`src/rtl/ctrl_seq_ws_if.sv`:
```
// ---------------------------------------------------------------------------
// ctrl_seq_ws_if: control interface between the hardwired sequencer and the
// accumulator CPU datapath/memory.
//   Datapath -> sequencer : instr, cpu_state, Z, mem_ready, step_mode, step_go
//   Sequencer -> datapath : ctl_load[10:0], ctl_bus[5:0], alus, mem_rd, mem_wr,
//                           clr, halted, fault, illegal
// master = sequencer side, slave = datapath side.
// ---------------------------------------------------------------------------
interface ctrl_seq_ws_if #(
  parameter int IW    = 8,
  parameter int ALU_W = 4
);
  logic [IW-1:0]    instr;
  logic [1:0]       cpu_state;
  logic             Z;
  logic             mem_ready;
  logic             step_mode;
  logic             step_go;
  logic [10:0]      ctl_load;
  logic [5:0]       ctl_bus;
  logic [ALU_W-1:0] alus;
  logic             mem_rd;
  logic             mem_wr;
  logic             clr;
  logic             halted;
  logic             fault;
  logic             illegal;

  modport master (
    input  instr, cpu_state, Z, mem_ready, step_mode, step_go,
    output ctl_load, ctl_bus, alus, mem_rd, mem_wr, clr, halted, fault, illegal
  );

  modport slave (
    output instr, cpu_state, Z, mem_ready, step_mode, step_go,
    input  ctl_load, ctl_bus, alus, mem_rd, mem_wr, clr, halted, fault, illegal
  );
endinterface

```
`src/rtl/ctrl_seq_ws.sv`:
```
// ---------------------------------------------------------------------------
// ctrl_seq_ws: hardwired control sequencer for the 8-bit accumulator CPU.
// Binary step counter T0..T7, combinational decode from IR, memory
// wait-states with a timeout watchdog, single-step pause, HALT opcode and
// illegal-opcode detection.
// Ports:
//   clk  - rising-edge clock
//   rst  - synchronous active-high reset
//   cpu  - ctrl_seq_ws_if.master (decode inputs in, strobes/status out)
// Strobes are combinational (Mealy on mem_ready, Z and instr).
// ---------------------------------------------------------------------------
module ctrl_seq_ws #(
  parameter int             IW       = 8,
  parameter int             ALU_W    = 4,
  parameter int             WAIT_W   = 4,
  parameter int             WAIT_MAX = 12,
  parameter logic [1:0]     RUN_CODE = 2'b11,
  parameter logic [IW-1:0]  HALT_OP  = IW'(8'hFF)
) (
  input  logic          clk,
  input  logic          rst,
  ctrl_seq_ws_if.master cpu
);

  typedef enum logic [2:0] {S_IDLE, S_RUN, S_PAUSE, S_HALT, S_FAULT} state_e;

  typedef enum logic [3:0] {
    OP_NOP  = 4'h0, OP_LDAC = 4'h1, OP_STAC = 4'h2, OP_MOVAC = 4'h3,
    OP_MOVR = 4'h4, OP_JUMP = 4'h5, OP_JMPZ = 4'h6, OP_JPNZ  = 4'h7,
    OP_ADD  = 4'h8, OP_SUB  = 4'h9, OP_INAC = 4'hA, OP_CLAC  = 4'hB,
    OP_AND  = 4'hC, OP_OR   = 4'hD, OP_XOR  = 4'hE, OP_NOT   = 4'hF
  } opcode_e;

  // ctl_load bit positions
  localparam int AR_LOAD = 0, AR_INC = 1, PC_LOAD = 2, PC_INC = 3, DR_LOAD = 4,
                 IR_LOAD = 5, TR_LOAD = 6, R_LOAD = 7, AC_LOAD = 8, Z_LOAD = 9,
                 AC_LOADR = 10;
  // ctl_bus bit positions
  localparam int PC_BUS = 0, DR_BUSD = 1, DR_BUSA = 2, TR_BUS = 3, R_BUS = 4,
                 AC_BUS = 5;

  state_e            state_q, state_d;
  logic [2:0]        step_q, step_d;
  logic [WAIT_W-1:0] wait_q, wait_d;

  logic              legal, is_halt, jmp, skip;
  opcode_e           op;
  logic [10:0]       ld;
  logic [5:0]        bs;
  logic [ALU_W-1:0]  al;
  logic              rd, wr, last;
  logic              active, stall, adv, timeout;

  // NOTE: state registers use non-blocking assignments so every flop samples
  // pre-edge values; blocking here would create order-dependent simulation.
  always_ff @(posedge clk) begin
    if (rst) begin
      state_q <= S_IDLE;
      step_q  <= '0;
      wait_q  <= '0;
    end else begin
      state_q <= state_d;
      step_q  <= step_d;
      wait_q  <= wait_d;
    end
  end

  // Raw micro-step decode, before stall masking and run gating.
  // NOTE: every signal gets a default first so no path leaves it unassigned,
  // which would otherwise infer a latch.
  always_comb begin
    legal   = (cpu.instr[IW-1:4] == '0);
    is_halt = (step_q == 3'd3) && (cpu.instr == HALT_OP);
    op      = legal ? opcode_e'(cpu.instr[3:0]) : OP_NOP;  // illegal runs as NOP
    jmp     = (op == OP_JUMP) || (op == OP_JMPZ && cpu.Z) || (op == OP_JPNZ && !cpu.Z);
    skip    = (op == OP_JMPZ && !cpu.Z) || (op == OP_JPNZ && cpu.Z);
    ld   = '0;
    bs   = '0;
    al   = '0;
    rd   = 1'b0;
    wr   = 1'b0;
    last = 1'b0;
    case (step_q)
      3'd0: begin bs[PC_BUS] = 1'b1; ld[AR_LOAD] = 1'b1; end
      3'd1: begin rd = 1'b1; ld[DR_LOAD] = 1'b1; ld[PC_INC] = 1'b1; end
      3'd2: begin bs[PC_BUS] = 1'b1; ld[AR_LOAD] = 1'b1; ld[IR_LOAD] = 1'b1; end
      default: begin
        if (jmp) begin
          case (step_q)
            3'd3: begin rd = 1'b1; ld[DR_LOAD] = 1'b1; ld[AR_INC] = 1'b1; end
            3'd4: begin rd = 1'b1; ld[DR_LOAD] = 1'b1; ld[TR_LOAD] = 1'b1; end
            3'd5: begin
              bs[DR_BUSA] = 1'b1; bs[TR_BUS] = 1'b1; ld[PC_LOAD] = 1'b1; last = 1'b1;
            end
            default: ;
          endcase
        end else if (skip) begin
          // Not-taken branch still steps PC over the two address bytes.
          case (step_q)
            3'd4: ld[PC_INC] = 1'b1;
            3'd5: begin ld[PC_INC] = 1'b1; last = 1'b1; end
            default: ;
          endcase
        end else begin
          case (op)
            OP_LDAC, OP_STAC: begin
              case (step_q)
                3'd3: begin
                  rd = 1'b1; ld[DR_LOAD] = 1'b1; ld[AR_INC] = 1'b1; ld[PC_INC] = 1'b1;
                end
                3'd4: begin
                  rd = 1'b1; ld[DR_LOAD] = 1'b1; ld[PC_INC] = 1'b1; ld[TR_LOAD] = 1'b1;
                end
                3'd5: begin bs[DR_BUSA] = 1'b1; bs[TR_BUS] = 1'b1; ld[AR_LOAD] = 1'b1; end
                3'd6: begin
                  ld[DR_LOAD] = 1'b1;
                  if (op == OP_LDAC) rd = 1'b1;
                  else               bs[AC_BUS] = 1'b1;
                end
                3'd7: begin
                  bs[DR_BUSD] = 1'b1;
                  last        = 1'b1;
                  if (op == OP_LDAC) ld[AC_LOADR] = 1'b1;
                  else               wr = 1'b1;
                end
                default: ;
              endcase
            end
            OP_MOVAC: begin bs[AC_BUS] = 1'b1; ld[R_LOAD] = 1'b1; last = 1'b1; end
            OP_MOVR:  begin bs[R_BUS] = 1'b1; ld[AC_LOADR] = 1'b1; last = 1'b1; end
            OP_NOP:   last = 1'b1;
            default: begin
              // Remaining opcodes are single-step ALU operations.
              ld[AC_LOAD] = 1'b1;
              ld[Z_LOAD]  = 1'b1;
              last        = 1'b1;
              case (op)
                OP_CLAC: al = ALU_W'(4'b0000);
                OP_ADD:  al = ALU_W'(4'b0001);
                OP_SUB:  al = ALU_W'(4'b0010);
                OP_INAC: al = ALU_W'(4'b0011);
                OP_AND:  al = ALU_W'(4'b0100);
                OP_OR:   al = ALU_W'(4'b0101);
                OP_NOT:  al = ALU_W'(4'b0110);
                default: al = ALU_W'(4'b0111);   // OP_XOR
              endcase
              bs[R_BUS] = (op == OP_ADD) || (op == OP_SUB) || (op == OP_AND) ||
                          (op == OP_OR)  || (op == OP_XOR);
            end
          endcase
        end
      end
    endcase
    if (is_halt) last = 1'b1;
  end

  // Stall masking, outputs and next-state logic.
  always_comb begin
    active  = (state_q == S_RUN) && (cpu.cpu_state == RUN_CODE);
    stall   = active && (rd || wr) && !cpu.mem_ready;
    adv     = active && !stall;
    timeout = stall && (wait_q == WAIT_W'(WAIT_MAX));

    // Bus/address strobes are held while stalled; loads fire only on the
    // completing cycle.
    cpu.ctl_load = adv    ? ld : '0;
    cpu.ctl_bus  = active ? bs : '0;
    cpu.alus     = active ? al : '0;
    cpu.mem_rd   = active && rd;
    cpu.mem_wr   = active && wr;
    cpu.clr      = adv && last;
    cpu.illegal  = active && (step_q == 3'd3) && !legal && !is_halt;
    cpu.halted   = (state_q == S_HALT);
    cpu.fault    = (state_q == S_FAULT);

    state_d = state_q;
    step_d  = '0;
    wait_d  = '0;
    case (state_q)
      S_IDLE:  if (cpu.cpu_state == RUN_CODE) state_d = S_RUN;
      S_RUN: begin
        if (cpu.cpu_state != RUN_CODE) begin
          state_d = S_IDLE;                 // abort beats timeout
        end else if (stall) begin
          step_d = step_q;
          if (timeout) begin
            state_d = S_FAULT;
            step_d  = '0;
          end else begin
            wait_d = wait_q + WAIT_W'(1);
          end
        end else if (last) begin
          if (is_halt)            state_d = S_HALT;
          else if (cpu.step_mode) state_d = S_PAUSE;
        end else begin
          step_d = step_q + 3'd1;
        end
      end
      S_PAUSE: begin
        if (cpu.cpu_state != RUN_CODE) state_d = S_IDLE;
        else if (cpu.step_go)          state_d = S_RUN;
      end
      default: ;                            // HALT/FAULT leave only via rst
    endcase
  end

endmodule

```
`src/flat_wrapper.sv`:
```
// flat-port wrapper written by rule: the top's interface ports become plain ports
module ctrl_seq_ws_flat 
#(
  parameter int             IW       = 8,
  parameter int             ALU_W    = 4,
  parameter int             WAIT_W   = 4,
  parameter int             WAIT_MAX = 12,
  parameter logic [1:0]     RUN_CODE = 2'b11,
  parameter logic [IW-1:0]  HALT_OP  = IW'(8'hFF)
)
  (clk, rst, cpu_instr, cpu_cpu_state, cpu_Z, cpu_mem_ready, cpu_step_mode, cpu_step_go, cpu_ctl_load, cpu_ctl_bus, cpu_alus, cpu_mem_rd, cpu_mem_wr, cpu_clr, cpu_halted, cpu_fault, cpu_illegal);
  ctrl_seq_ws_if #(.IW(IW), .ALU_W(ALU_W)) cpu_i ();
  input  logic clk;
  input  logic rst;
  input wire logic [$bits(cpu_i.instr)-1:0] cpu_instr;
  input wire logic [$bits(cpu_i.cpu_state)-1:0] cpu_cpu_state;
  input wire logic [$bits(cpu_i.Z)-1:0] cpu_Z;
  input wire logic [$bits(cpu_i.mem_ready)-1:0] cpu_mem_ready;
  input wire logic [$bits(cpu_i.step_mode)-1:0] cpu_step_mode;
  input wire logic [$bits(cpu_i.step_go)-1:0] cpu_step_go;
  output wire logic [$bits(cpu_i.ctl_load)-1:0] cpu_ctl_load;
  output wire logic [$bits(cpu_i.ctl_bus)-1:0] cpu_ctl_bus;
  output wire logic [$bits(cpu_i.alus)-1:0] cpu_alus;
  output wire logic [$bits(cpu_i.mem_rd)-1:0] cpu_mem_rd;
  output wire logic [$bits(cpu_i.mem_wr)-1:0] cpu_mem_wr;
  output wire logic [$bits(cpu_i.clr)-1:0] cpu_clr;
  output wire logic [$bits(cpu_i.halted)-1:0] cpu_halted;
  output wire logic [$bits(cpu_i.fault)-1:0] cpu_fault;
  output wire logic [$bits(cpu_i.illegal)-1:0] cpu_illegal;
  assign cpu_i.instr = cpu_instr;
  assign cpu_i.cpu_state = cpu_cpu_state;
  assign cpu_i.Z = cpu_Z;
  assign cpu_i.mem_ready = cpu_mem_ready;
  assign cpu_i.step_mode = cpu_step_mode;
  assign cpu_i.step_go = cpu_step_go;
  assign cpu_ctl_load = cpu_i.ctl_load;
  assign cpu_ctl_bus = cpu_i.ctl_bus;
  assign cpu_alus = cpu_i.alus;
  assign cpu_mem_rd = cpu_i.mem_rd;
  assign cpu_mem_wr = cpu_i.mem_wr;
  assign cpu_clr = cpu_i.clr;
  assign cpu_halted = cpu_i.halted;
  assign cpu_fault = cpu_i.fault;
  assign cpu_illegal = cpu_i.illegal;
  ctrl_seq_ws #(.IW(IW), .ALU_W(ALU_W), .WAIT_W(WAIT_W), .WAIT_MAX(WAIT_MAX), .RUN_CODE(RUN_CODE), .HALT_OP(HALT_OP)) u_core (.clk(clk), .rst(rst), .cpu(cpu_i));
endmodule
```
`config.mk`:
```
export PLATFORM = ihp-sg13g2
export DESIGN_NAME = ctrl_seq_ws_flat
export DESIGN_NICKNAME = d
export VERILOG_FILES = /design/src/rtl/ctrl_seq_ws_if.sv /design/src/rtl/ctrl_seq_ws.sv /design/src/flat_wrapper.sv
export SDC_FILE = /design/constraint.sdc
export NUM_CORES = 1
export LEC_CHECK = 0
export ABC_AREA = 1
export BUFFER_PORTS_ARGS = -buffer_cell sg13g2_buf_2
export CAP_MARGIN = 15
export CORE_MARGIN = 25
export CORE_UTILIZATION = 35
export DETAILED_ROUTE_END_ITERATION = 7
export MAX_ROUTING_LAYER = Metal4
export PLACE_DENSITY_LB_ADDON = 0.25
export SLEW_MARGIN = 20
export SYNTH_ARGS = -nofsm -noshare
export SYNTH_HDL_FRONTEND = slang
export SYNTH_SLANG_ARGS = --single-unit
```
`constraint.sdc`:
```
create_clock -name clk -period 1.9 [get_ports clk]
set_clock_uncertainty 0.05 [all_clocks]
set_input_delay 0.285 -clock clk [delete_from_list [all_inputs] [get_ports clk]]
set_output_delay 0.285 -clock clk [all_outputs]
set_load 0.03 [all_outputs]
```
# [Yosys cells after proc, flatten, opt, wreduce, memory -nomap -nowiden]
# Cells that the tools add are included.
[word_totals] word_cells=168 in_bits=16 reg_bits=10
[op_classes] n_bitwise=2 eq_ne=36 add_sub_neg=2 mux=80 reduce_logical=45
[ops] operator="$mux 3" n=14
[ops] operator="$mux 1" n=37
[ops] operator="$eq 4x4->1 const B" n=9
[ops] operator="$mux 4" n=6
[ops] operator="$pmux 3 s7" n=1
[ops] operator="$mux 5" n=4
[ops] operator="$eq 4x3->1 const B" n=4
[ops] operator="$logic_and 1x1->1" n=16
[ops] operator="$mux 2" n=8
[ops] operator="$eq 3x3->1 const B" n=5
[ops] operator="$eq 3x2->1 const B" n=4
[ops] operator="$pmux 1 s2" n=6
[ops] operator="$mux 11" n=1
[ops] operator="$reduce_or 5->1" n=2
[ops] operator="$pmux 3 s3" n=1
[ops] operator="$reduce_or 3->1" n=3
[ops] operator="$eq 4x2->1 const B" n=2
[ops] operator="$eq 8x8->1 const B" n=1
[ops] operator="$logic_not 4->1" n=2
[ops] operator="$logic_or 1x1->1" n=8
[ops] operator="$reduce_or 2->1" n=4
[ops] operator="$eq 3x1->1 const B" n=2
[ops] operator="$logic_not 3->1" n=2
[ops] operator="$mux 6" n=1
[ops] operator="16 further kinds" n=22

# [Depth between registers and ports, before layout]
# Gate-level depths: netlist (run 1).
[depth] depth_word=17 mapped_depth=16

# [Worst setup path after synthesis (run 1)]
# Ideal clock, no wire load.
[synth_timing] path_kind="in2out" startpoint="input port cpu_instr[7]" endpoint="output port cpu_ctl_load[9]" t_arrival_ns=1.577 cell_stages=14 path_slack_ns=-0.012 path_cell_list="nor2_2 -> nand2_1 -> inv_2 -> o21ai_1 -> nand3_1 -> nand2_1 -> nor2b_1 -> nand2_2 -> nand2_2 -> nand2_2 -> nand2_2 -> nand2_1 -> nor2_1 -> buf_1"
[synth_between] elab_chain_len=15 elab_cells_between_ends=41 cone_classes="eq/ne (7); mux (18); reduce/logical (16)"
[synth_lines] element="start: declaration" line="flat_wrapper.sv:15" text="input wire logic [$bits(cpu_i.instr)-1:0] cpu_instr;"
[synth_lines] element="$logic_not 4->1 *" line="ctrl_seq_ws.sv:72" text="legal = (cpu.instr[IW-1:4] == '0);"
[synth_lines] element="$mux 4 *" line="ctrl_seq_ws.sv:74" text="op = legal ? opcode_e'(cpu.instr[3:0]) : OP_NOP;"
[synth_lines] element="$eq 4x1->1" line="ctrl_seq_ws.sv:105, ctrl_seq_ws.sv:117, ctrl_seq_ws.sv:123"
[synth_lines] element="$mux 1, on equally long branches" line="ctrl_seq_ws.sv:117, ctrl_seq_ws.sv:123"
[synth_lines] element="$pmux 1 s2 or $mux 1 (tied branches)" line="ctrl_seq_ws.sv:107" text="case (step_q)"
[synth_lines] element="$mux 1" line="ctrl_seq_ws.sv:105" text="case (op)"
[synth_lines] element="$mux 1" line="ctrl_seq_ws.sv:97" text="end else if (skip) begin"
[synth_lines] element="$mux 1" line="ctrl_seq_ws.sv:88" text="if (jmp) begin"
[synth_lines] element="$pmux 1 s2 or $mux 1 (tied branches)" line="ctrl_seq_ws.sv:83" text="case (step_q)"
[synth_lines] element="$logic_or 1x1->1" line="ctrl_seq_ws.sv:160" text="stall = active && (rd || wr) && !cpu.mem_ready;"
[synth_lines] element="$logic_and 1x1->1 (2 in series)" line="ctrl_seq_ws.sv:160"
[synth_lines] element="$logic_not 1->1" line="ctrl_seq_ws.sv:161" text="adv = active && !stall;"
[synth_lines] element="$logic_and 1x1->1" line="ctrl_seq_ws.sv:161"
[synth_lines] element="$mux 11 *" line="ctrl_seq_ws.sv:166" text="cpu.ctl_load = adv ? ld : '0;"
[synth_lines] element="end: declaration" line="flat_wrapper.sv:21" text="output wire logic [$bits(cpu_i.ctl_load)-1:0] cpu_ctl_load;"
# Mark *: on every way between the ends. The rest lies on a longest branch, timed or not.

# [Final worst setup path (run 1)]
[layout_timing] startpoint="input port cpu_instr[6]" endpoint="output port cpu_ctl_load[6]"
# The elaborated chain is that of the path after synthesis.

==> flow_summary_export.csv, run 1 <==
group,metric,value,unit
final_layout,area_growth,30.8,%
worst_hold_path,hold_path_end,"u_core.state_q[2]",
place,gp_congestion,0.668,
sta,post-route-min-period,1.83,ns
critical_path,path_cells,"buf_2, nor2_2, nand2_2, inv_2, o21ai_1, nand3_1, nand2_1, nor2b_1, nand2_2, nand2_2, nand2_2, a21oi_1, inv_2, nor4_2, buf_2",
routing,drtIter0Drc,69,
floorplanning,num_rows,19,
global_routing,overflow,0,
sta,finalMaxSlewViolations,0,
global_routing,grt_max_degree,8,
critical_path,cp_slowest_cell,"buf_2",
sta,max_freq,0.546,GHz
critical_path,r2r_cells,12,
yosys,syn-cell-area,2000,um^2
global_routing,antenna_found_initial,0,
floorplanning,fp.dieH,126,um
yosys,avgSynthCellArea,10.3,um^2
floorplanning,fp.dieW,126,um
power_and_ir_drop,p_leak,178,nW
critical_path,critPathMaxStageDelay,0.14,ns
worst_hold_path,hold_start,"rst",
critical_path,end_kind,"output pin",
critical_path,crit_type,"in -> out",
place,io_buffers,41,
final_layout,seq_area,494,um^2
routing,routed_wl,5180,um
routing,dr.pass1.iters,4,
yosys,synthCells,195,
global_routing,grtUsageTotal,6.18,%
clock_network,cts_buffers,3,
global_routing,grt_first_pass_wirelength,8140,um
power_and_ir_drop,p_total,0.590,mW
critical_path,cp_max_fo,6,
place,dp_hpwl,4500,um
floorplanning,design.core.area,5380,um^2
clock_network,clock_sinks,10,
sta,maxSlewHeadroom,92.8,%
sta,finalCritPeriodShare,96.4,%
yosys,yosysUniqueCellTypes,27,
final_layout,final_common_cell,"buf_2",
final_layout,drive_gt1_share,28.8,%
clock_network,cts_buffer_depth,2,
floorplanning,design.die.area,15800,um^2
floorplanning,n_tap_cell,0,
final_layout,multiInputGateArea,1280,um^2
critical_path,worst_ep_arrival_time,1.50,ns
final_layout,final_nets,278,
clock_network,clk_latency,0.16,ns
floorplanning,start_util,37.2,%
yosys,yosysSeqAreaShare,24.5,%
global_routing,grt_pass1_vias,1413,
critical_path,start_kind,"primary input",
critical_path,critical_path_required,1.56,ns
worst_hold_path,hold_class,"in -> reg",
critical_path,cp_common_cell,"nand2_2",
sta,setup_violations,0,
critical_path,r2r_slack,0.32,ns
routing,viasPerCell,5.31,
clock_network,cts-root-buf,"buf_4",
yosys,ys_seq_elements,10,
routing,wl_metal2,2770,um
power_and_ir_drop,ir_worst_vdd,2.74,mV
floorplanning,ios,43,
power_and_ir_drop,p_per_area,225,nW/um^2
routing,drc,0,
final_layout,final_cell_mix,"buf_2, inv_1, nand2_1",
clock_network,cts_tree,"done",
routing,wl_metal4,61,um
final_layout,fillers,363,
final_layout,final_cells,260,
clock_network,clk_pin_slew,0.04,ns
routing,via_count,1381,
run,maxCapViolations,0,
final_layout,diodes,0,
run_status,status,"finished clean",
worst_hold_path,hold_path_depth,2,
routing,wl_per_cell,19.9,um
sta,finalHoldViolCount,0,
sta,drv_fanout,0,
yosys,ys_warn_count,1,
critical_path,r2r_end,"u_core.state_q[1]",
place,dp_cells,252,
sta,worstMarginPinSlew,0.180,ns
routing,drtAntennaViolNets,0,
routing,wl_metal3,2340,um
clock_network,h-tree-depth,1,
critical_path,reg2reg_from,"u_core.step_q[1]",
worst max-delay path by stage:
stage / end / cells past startpoint / from / slack (ns)
CTS: cpu_ctl_load[4] / 14 / u_core.step_q[2] / 0.02
finish: cpu_ctl_load[6] / 15 / cpu_instr[6] / 0.07
detailed placement: cpu_ctl_load[1] / 15 / cpu_instr[7] / 0.04
global route: cpu_clr / 14 / cpu_instr[6] / -0.07
global placement: cpu_clr / 14 / cpu_instr[7] / 0.08
floorplan: cpu_ctl_load[9] / 11 / cpu_instr[7] / 0.06
power breakdown:
group	internal (mW)	switching (mW)	total (mW)
clock	0.0578	0.0411	0.0990
sequential	0.312	0.0137	0.326
combinational	0.0670	0.0981	0.165
total	0.437	0.153	0.590
sequential cells by signal, indices dropped and copies added, names as in the netlist:
register and count:
u_core.state_q 3, u_core.step_q 3, u_core.wait_q 4
critical path: cells and delay by family:
family / cells / cell delay [ns]
AND/OR/NAND/NOR: 9 / 0.68
buffers and inverters: 4 / 0.34
AO/OA/AOI/OAI: 2 / 0.20
synth_stat cells:
library cell	n	area share, %
and2_1	3	1.4
nand2_1	34	12
a21oi_1	16	7.2
nor3_2	1	0.82
nor2_1	21	7.6
nor2_2	2	1.1
buf_1	3	1.1
dfrbpq_1	10	24
nor2b_1	4	1.8
inv_1	39	11
nor4_1	3	1.6
nand4_1	6	3.3
a22oi_1	1	0.54
nor3_1	14	6.3
nor2b_2	2	1.3
or4_1	1	0.72
tiehi	1	0.36
a221oi_1	1	0.72
tielo	1	0.36
o21ai_1	8	3.6
nand2_2	7	3.8
inv_2	1	0.36
nand2b_1	4	1.8
buf_8	1	1.2
and4_2	1	0.82
xor2_1	1	0.72
nand3_1	9	4.1
kinds of logic (layout without fill, tap and decap cells):
family / after synthesis / after routing / share of synthesized area, %
xor gates and xnor gates: 1 / 1 / 0.725
other: 2 / 11 / 0.725
and+or+nand+nor: 112 / 112 / 48.7
buffers and inverters: 44 / 100 / 13.2
AOI/OAI and AO/OA: 26 / 26 / 12.1
DFF: 10 / 10 / 24.5
through the flow:
| step | area [um^2] | util [%] | worst slack [ns] | hold WS (ns) | TNS [ns] |
|---|---|---|---|---|---|
| finish | 2620 | 48.7 | 0.0678 | 0.210 | 0 |
| global route | 2620 | 48.7 | -0.0741 | 0.209 | -0.388 |
| CTS | 2540 | 47.2 | 0.0204 | 0.207 | 0 |
| detailed placement | 2490 | 46.4 | 0.0385 | 0.215 | 0 |
| global placement | 2490 | 46.4 | 0.0797 | 0.212 | 0 |
| floorplan | 2080 | - | 0.0647 | 0.194 | 0 |
routing by layer:
metal   part of all wire, %  GRT usage, %
Metal2                   54          11.1
Metal3                   45          7.17
Metal4                  1.2             0
Metal5                    0             -
what timing repair did:
item | in CTS | in global routing
endpoints found under the setup margin | 0 | 12
setup buffers | 0 | 5
gates resized for setup | 0 | 13
hold buffers | 0 | 0
cell type report:
type / instances / share of cell area [%]
clock buffer: 3 / 1.66
inverter: 40 / 8.59
multi-input combinational: 139 / 49.0
sequential: 10 / 18.8
tie: 11 / 3.05
timing repair buffer: 57 / 18.8
No activity file was read; power rests on OpenSTA's default activity.
==> run 2, diff against run 1 <==
==> constraint.sdc (replaced) <==
create_clock -name clk -period 1.9 [get_ports clk]
set_clock_uncertainty 0.05 [all_clocks]
set_input_delay 0.38 -clock clk [delete_from_list [all_inputs] [get_ports clk]]
set_output_delay 0.38 -clock clk [all_outputs]
set_load 0.03 [all_outputs]
==> flow_summary_export.csv, run 2 (synthesis gave the netlist of run 1 again) <==
group,metric,value,unit
routing,drc,0,
final_layout,fillers,327,
critical_path,critical_path_required,1.47,ns
final_layout,largestRegisters,"u_core.wait_q: 4 flops, u_core.state_q: 3 flops, u_core.step_q: 3 flops",
critical_path,cp_max_fo,4,
critical_path,r2r_cells,13,
worst_hold_path,hold_path_end,"u_core.wait_q[0]",
floorplanning,fp.dieH,126,um
routing,routed_wl,5950,um
floorplanning,n_tap_cell,0,
clock_network,clk_pin_slew,0.04,ns
routing,dr.pass1.iters,4,
critical_path,critPathMaxStageDelay,0.18,ns
critical_path,worst_ep_arrival_time,1.60,ns
final_layout,diodes,0,
final_layout,final_core_utilization,62.0,%
floorplanning,ios,43,
floorplanning,design.die.area,15800,um^2
floorplanning,fp.dieW,126,um
final_layout,final_cells,305,
place,dp_cells,282,
critical_path,crit_type,"in -> out",
sta,worstMarginPinSlew,0.179,ns
global_routing,grt_first_pass_wirelength,9040,um
power_and_ir_drop,ir_worst_vdd,3.63,mV
run_status,violations,"negative setup slack",
worst_hold_path,hold_path_depth,1,
sta,maxSlewHeadroom,92.9,%
sta,finalCritPeriodShare,107,%
floorplanning,num_rows,19,
sta,max_freq,0.492,GHz
run,maxCapViolations,0,
place,io_buffers,41,
clock_network,h-tree-depth,1,
final_layout,largest_reg_flops,4,
sta,grt_setup_unrepaired,"yes",
critical_path,r2r_slack,0.18,ns
clock_network,cts_buffers,3,
power_and_ir_drop,p_per_area,187,nW/um^2
power_and_ir_drop,p_leak,148,nW
sta,worst_slack,-0.134,ns
routing,via_count,1585,
sta,finalMaxSlewViolations,0,
sta,finalHoldViolCount,0,
clock_network,cts_tree,"done",
critical_path,start_kind,"primary input",
global_routing,grtUsageTotal,6.84,%
clock_network,clock_sinks,10,
critical_path,path_cells,"buf_16, nor2_2, buf_1, nand4_1, nand2_2, nand3_1, nor2b_2, nand2_2, buf_1, buf_1, buf_1, nor2b_2, buf_8",
routing,wl_per_cell,19.5,um
clock_network,clk_latency,0.17,ns
sta,post-route-min-period,2.03,ns
routing,viasPerCell,5.20,
global_routing,antenna_found_initial,0,
clock_network,cts_buffer_depth,2,
critical_path,reg2reg_from,"u_core.step_q[0]",
global_routing,grt_max_degree,8,
run_status,status,"complete, but fails checks",
clock_network,cts-root-buf,"buf_4",
place,gp_congestion,0.674,
global_routing,grt_pass1_vias,1568,
worst_hold_path,hold_start,"u_core.wait_q[0]",
final_layout,final_nets,323,
final_layout,final_cell_mix,"buf_1, inv_1, buf_2",
sta,drv_fanout,0,
place,dp_hpwl,4800,um
critical_path,cp_slowest_cell,"nand4_1",
clock_network,cts_hold_buf,0,
critical_path,end_kind,"output pin",
routing,drtAntennaViolNets,0,
floorplanning,design.core.area,5380,um^2
worst_hold_path,hold_class,"reg -> reg",
final_layout,area_growth,66.4,%
routing,drtIter0Drc,91,
critical_path,r2r_end,"u_core.state_q[0]",
final_layout,final_common_cell,"buf_1",
final_layout,drive_gt1_share,32.5,%
critical_path,cp_common_cell,"buf_1",
floorplanning,start_util,37.2,%
sta,setup_violations,14,
global_routing,overflow,0,
final_layout,largest_register,"u_core.wait_q",
run 2: repair_timing:
action,4_1_cts,5_1_grt
gates resized for setup,17,42
endpoints found under the setup margin,9,20
pin swaps,8,14
setup buffers,11,11
run 2: worst max path at each step:
stage / from / endpoint / slack (ns) / cells after the start
3_3_place_gp: cpu_instr[7] / cpu_ctl_load[6] / -0.06 / 15
5_1_grt: cpu_instr[7] / cpu_ctl_load[4] / -0.23 / 13
4_1_cts: cpu_instr[4] / cpu_ctl_load[6] / -0.04 / 15
6_report: cpu_instr[7] / cpu_ctl_load[4] / -0.13 / 13
3_5_place_dp: cpu_instr[7] / cpu_ctl_load[6] / -0.1 / 15
2_1_floorplan: cpu_instr[7] / cpu_ctl_load[9] / -0.09 / 11
run 2: stage by stage:
step / setup TNS [ns] / power [mW] / hold slack [ns] / area (um^2) / worst slack [ns]
2_1_floorplan: -0.185 / 0.446 / 0.194 / 2140 / -0.0949
3_3_place_gp: -0.347 / 0.495 / 0.206 / 2750 / -0.0593
3_5_place_dp: -0.356 / 0.495 / 0.210 / 2750 / -0.0956
4_1_cts: -0.0424 / 0.611 / 0.221 / 2990 / -0.0424
5_1_grt: -2.47 / 0.661 / 0.243 / 3330 / -0.233
6_report: -1.07 / 0.625 / 0.217 / 3330 / -0.134
run 2: cell type report:
type / instances / area, um^2 / area share [%]
Inverter: 40 / 230 / 6.91
Multi-Input combinational cell: 139 / 1380 / 41.5
Timing Repair Buffer: 102 / 1110 / 33.2
Sequential cell: 10 / 490 / 14.7
Tie cell: 11 / 79.8 / 2.40
Clock buffer: 3 / 43.5 / 1.31
run 2: critical path: cells and delay by family:
family | cells | cell delay [ns]
buffers and inverters | 6 | 0.47
and+or+nand+nor | 7 | 0.76
run 2: power by group:
group / internal (mW) / switching [mW]
Sequential: 0.311 / 0.0124
Combinational: 0.0915 / 0.108
Clock: 0.0578 / 0.0431
run 2: per-layer routing:
| layer | GRT usage, % | wire length [um] |
|---|---|---|
| Metal2 | 12.2 | 3170 |
| Metal3 | 7.92 | 2480 |
| Metal4 | 0.118 | 293 |
| Metal5 | - | 0 |
==> run 3, diff against run 2 <==
--- a/config.mk
+++ b/config.mk
@@ -6,11 +6,12 @@
 export NUM_CORES = 1
 export LEC_CHECK = 0
 export ABC_AREA = 1
-export BUFFER_PORTS_ARGS = -buffer_cell sg13g2_buf_2
+export BUFFER_PORTS_ARGS = -buffer_cell sg13g2_buf_1
 export CAP_MARGIN = 15
 export CORE_MARGIN = 25
 export CORE_UTILIZATION = 35
 export DETAILED_ROUTE_END_ITERATION = 7
+export HOLD_SLACK_MARGIN = 0.15
 export MAX_ROUTING_LAYER = Metal4
 export PLACE_DENSITY_LB_ADDON = 0.25
 export SLEW_MARGIN = 20
==> flow_summary_export.csv, run 3 (synthesis gave the netlist of run 1 again) <==
group,metric,value,unit
critical_path,crit_type,"in -> out",
global_routing,grtUsageTotal,7.18,%
final_layout,final_nets,339,
power_and_ir_drop,switchingPower,0.166,mW
routing,drc,0,
sta,maxSlewHeadroom,93.1,%
sta,setup_violations,9,
clock_network,clk_latency,0.16,ns
power_and_ir_drop,p_clk_share,15.4,%
sta,post-route-min-period,1.96,ns
clock_network,cts_buffers,3,
run_status,violations,"negative setup slack",
final_layout,final_common_cell,"buf_1",
floorplanning,fp.dieW,126,um
power_and_ir_drop,p_leak,138,nW
worst_hold_path,hold_start,"u_core.wait_q[0]",
power_and_ir_drop,ir_worst_vdd,2.30,mV
final_layout,diodes,0,
critical_path,reg2reg_from,"u_core.step_q[2]",
clock_network,cts_hold_buf,0,
final_layout,largest_reg_flops,4,
routing,via_count,1549,
final_layout,area_growth,73.2,%
clock_network,cts-root-buf,"buf_4",
final_layout,drive_gt1_share,25.5,%
final_layout,largest_register,"u_core.wait_q",
critical_path,crit_path_start,"cpu_instr[7]",
power_and_ir_drop,p_per_area,184,nW/um^2
critical_path,end_kind,"output pin",
floorplanning,design.core.area,5380,um^2
final_layout,largestRegisters,"u_core.wait_q: 4 flops, u_core.state_q: 3 flops, u_core.step_q: 3 flops",
critical_path,critical_path_required,1.47,ns
run_status,status,"complete, but fails checks",
sta,finalCritPeriodShare,103,%
floorplanning,num_rows,19,
routing,routed_wl,5950,um
clock_network,cts_tree,"done",
global_routing,use_metal4,0.0883,%
sta,grt_setup_unrepaired,"yes",
floorplanning,fp.dieH,126,um
floorplanning,ios,43,
place,dp_hpwl,4730,um
sta,worst_slack,-0.0629,ns
global_routing,grt_pass1_vias,1599,
place,io_buffers,41,
power_and_ir_drop,p_sw_share,26.0,%
run,maxCapViolations,0,
place,pre_cts_slack,-0.133,ns
clock_network,clock_sinks,10,
global_routing,grt-busiest-layer,"Metal2",
clock_network,cts_buffer_depth,2,
routing,drtIter0Drc,90,
sta,drv_fanout,0,
place,placed_area,2790,um^2
power_and_ir_drop,power.share.sequential,50.7,%
routing,wl_per_cell,18.5,um
power_and_ir_drop,p_total,0.637,mW
final_layout,design_area,3470,um^2
sta,worstMarginPinSlew,0.173,ns
worst_hold_path,hold_class,"reg -> reg",
critical_path,worst_ep_arrival_time,1.53,ns
global_routing,antenna_found_initial,0,
power_and_ir_drop,comb_power_share,33.9,%
sta,finalHoldViolCount,0,
floorplanning,design.die.area,15800,um^2
critical_path,start_kind,"primary input",
critical_path,cp_max_fo,4,
clock_network,h-tree-depth,1,
floorplanning,n_tap_cell,0,
global_routing,grt_first_pass_wirelength,9460,um
global_routing,grt_max_degree,8,
clock_network,clk_pin_slew,0.04,ns
sta,max_freq,0.509,GHz
floorplanning,start_util,37.2,%
final_layout,final_core_utilization,64.5,%
global_routing,overflow,0,
final_layout,final_cell_mix,"buf_1, inv_1, nand2_1",
global_routing,grtUsagemetal3,7.92,%
sta,finalMaxSlewViolations,0,
power_and_ir_drop,p_int,0.471,mW
routing,drtAntennaViolNets,0,
place,gp_congestion,0.692,
routing,dr.pass1.iters,4,
routing,viasPerCell,4.83,
global_routing,use_metal2,13.3,%
[run 3: what timing repair did]
item	CTS	global route
setup endpoints to repair	12	25
resized for setup	57	29
setup buffers	19	6
hold endpoints to repair	0	0
pin swaps	10	9
[run 3: power groups by stage]
stage	Sequential, mW	Clock (mW)	Combinational (mW)
6_report	0.323	0.0981	0.216
5_1_grt	0.325	0.111	0.241
4_1_cts	0.322	0.102	0.200
3_5_place_dp	0.325	0	0.173
3_3_place_gp	0.325	0	0.171
2_1_floorplan	0.323	0	0.123
[run 3: cell type report]
type / count / area, um^2
repair buffers: 118 / 1230
inverters: 40 / 234
clock buffers: 3 / 43.5
fillers: 321 / 1910
flip-flops and latches: 10 / 490
tie cells: 11 / 79.8
multi-input cells: 139 / 1390
[run 3: path summary, 6_finish.rpt]
| path | end | slack (ns) | cells after the start |
|---|---|---|---|
| max | cpu_ctl_load[8] | -0.06 | 16 |
| min | u_core.wait_q[0] | 0.22 | 1 |
| max reg2reg | u_core.state_q[1] | 0.10 | 22 |
| min reg2reg | u_core.wait_q[0] | 0.22 | 1 |
[run 3: metal layers]
layer / vias up / routed length [um]
Metal4: 0 / 148
Metal2: 651 / 3350
Metal5: - / 0
Metal1: 875 / -
Metal3: 23 / 2450
[run 3: worst max-delay path, cell delays in order]
cell,delay (ns)
buf_16,0.06
nor2_2,0.09
nand2_2,0.08
inv_2,0.04
o21ai_1,0.08
nand3_1,0.08
nand2_2,0.06
nor2b_2,0.06
nand2_2,0.07
nand2_2,0.04
nand2_2,0.06
buf_1,0.08
nand2_2,0.04
nand2_2,0.08
nor2_2,0.13
buf_8,0.11
[run 3: stage by stage]
stage / hold slack (ns) / setup TNS (ns) / std cells
after floorplan: 0.194 / -0.185 / 204
after detailed placement: 0.220 / -1.28 / 297
after global routing: 0.255 / -1.94 / 321
final: 0.224 / -0.314 / 321
after CTS: 0.233 / -0.186 / 319
after global placement: 0.210 / -1.39 / 297
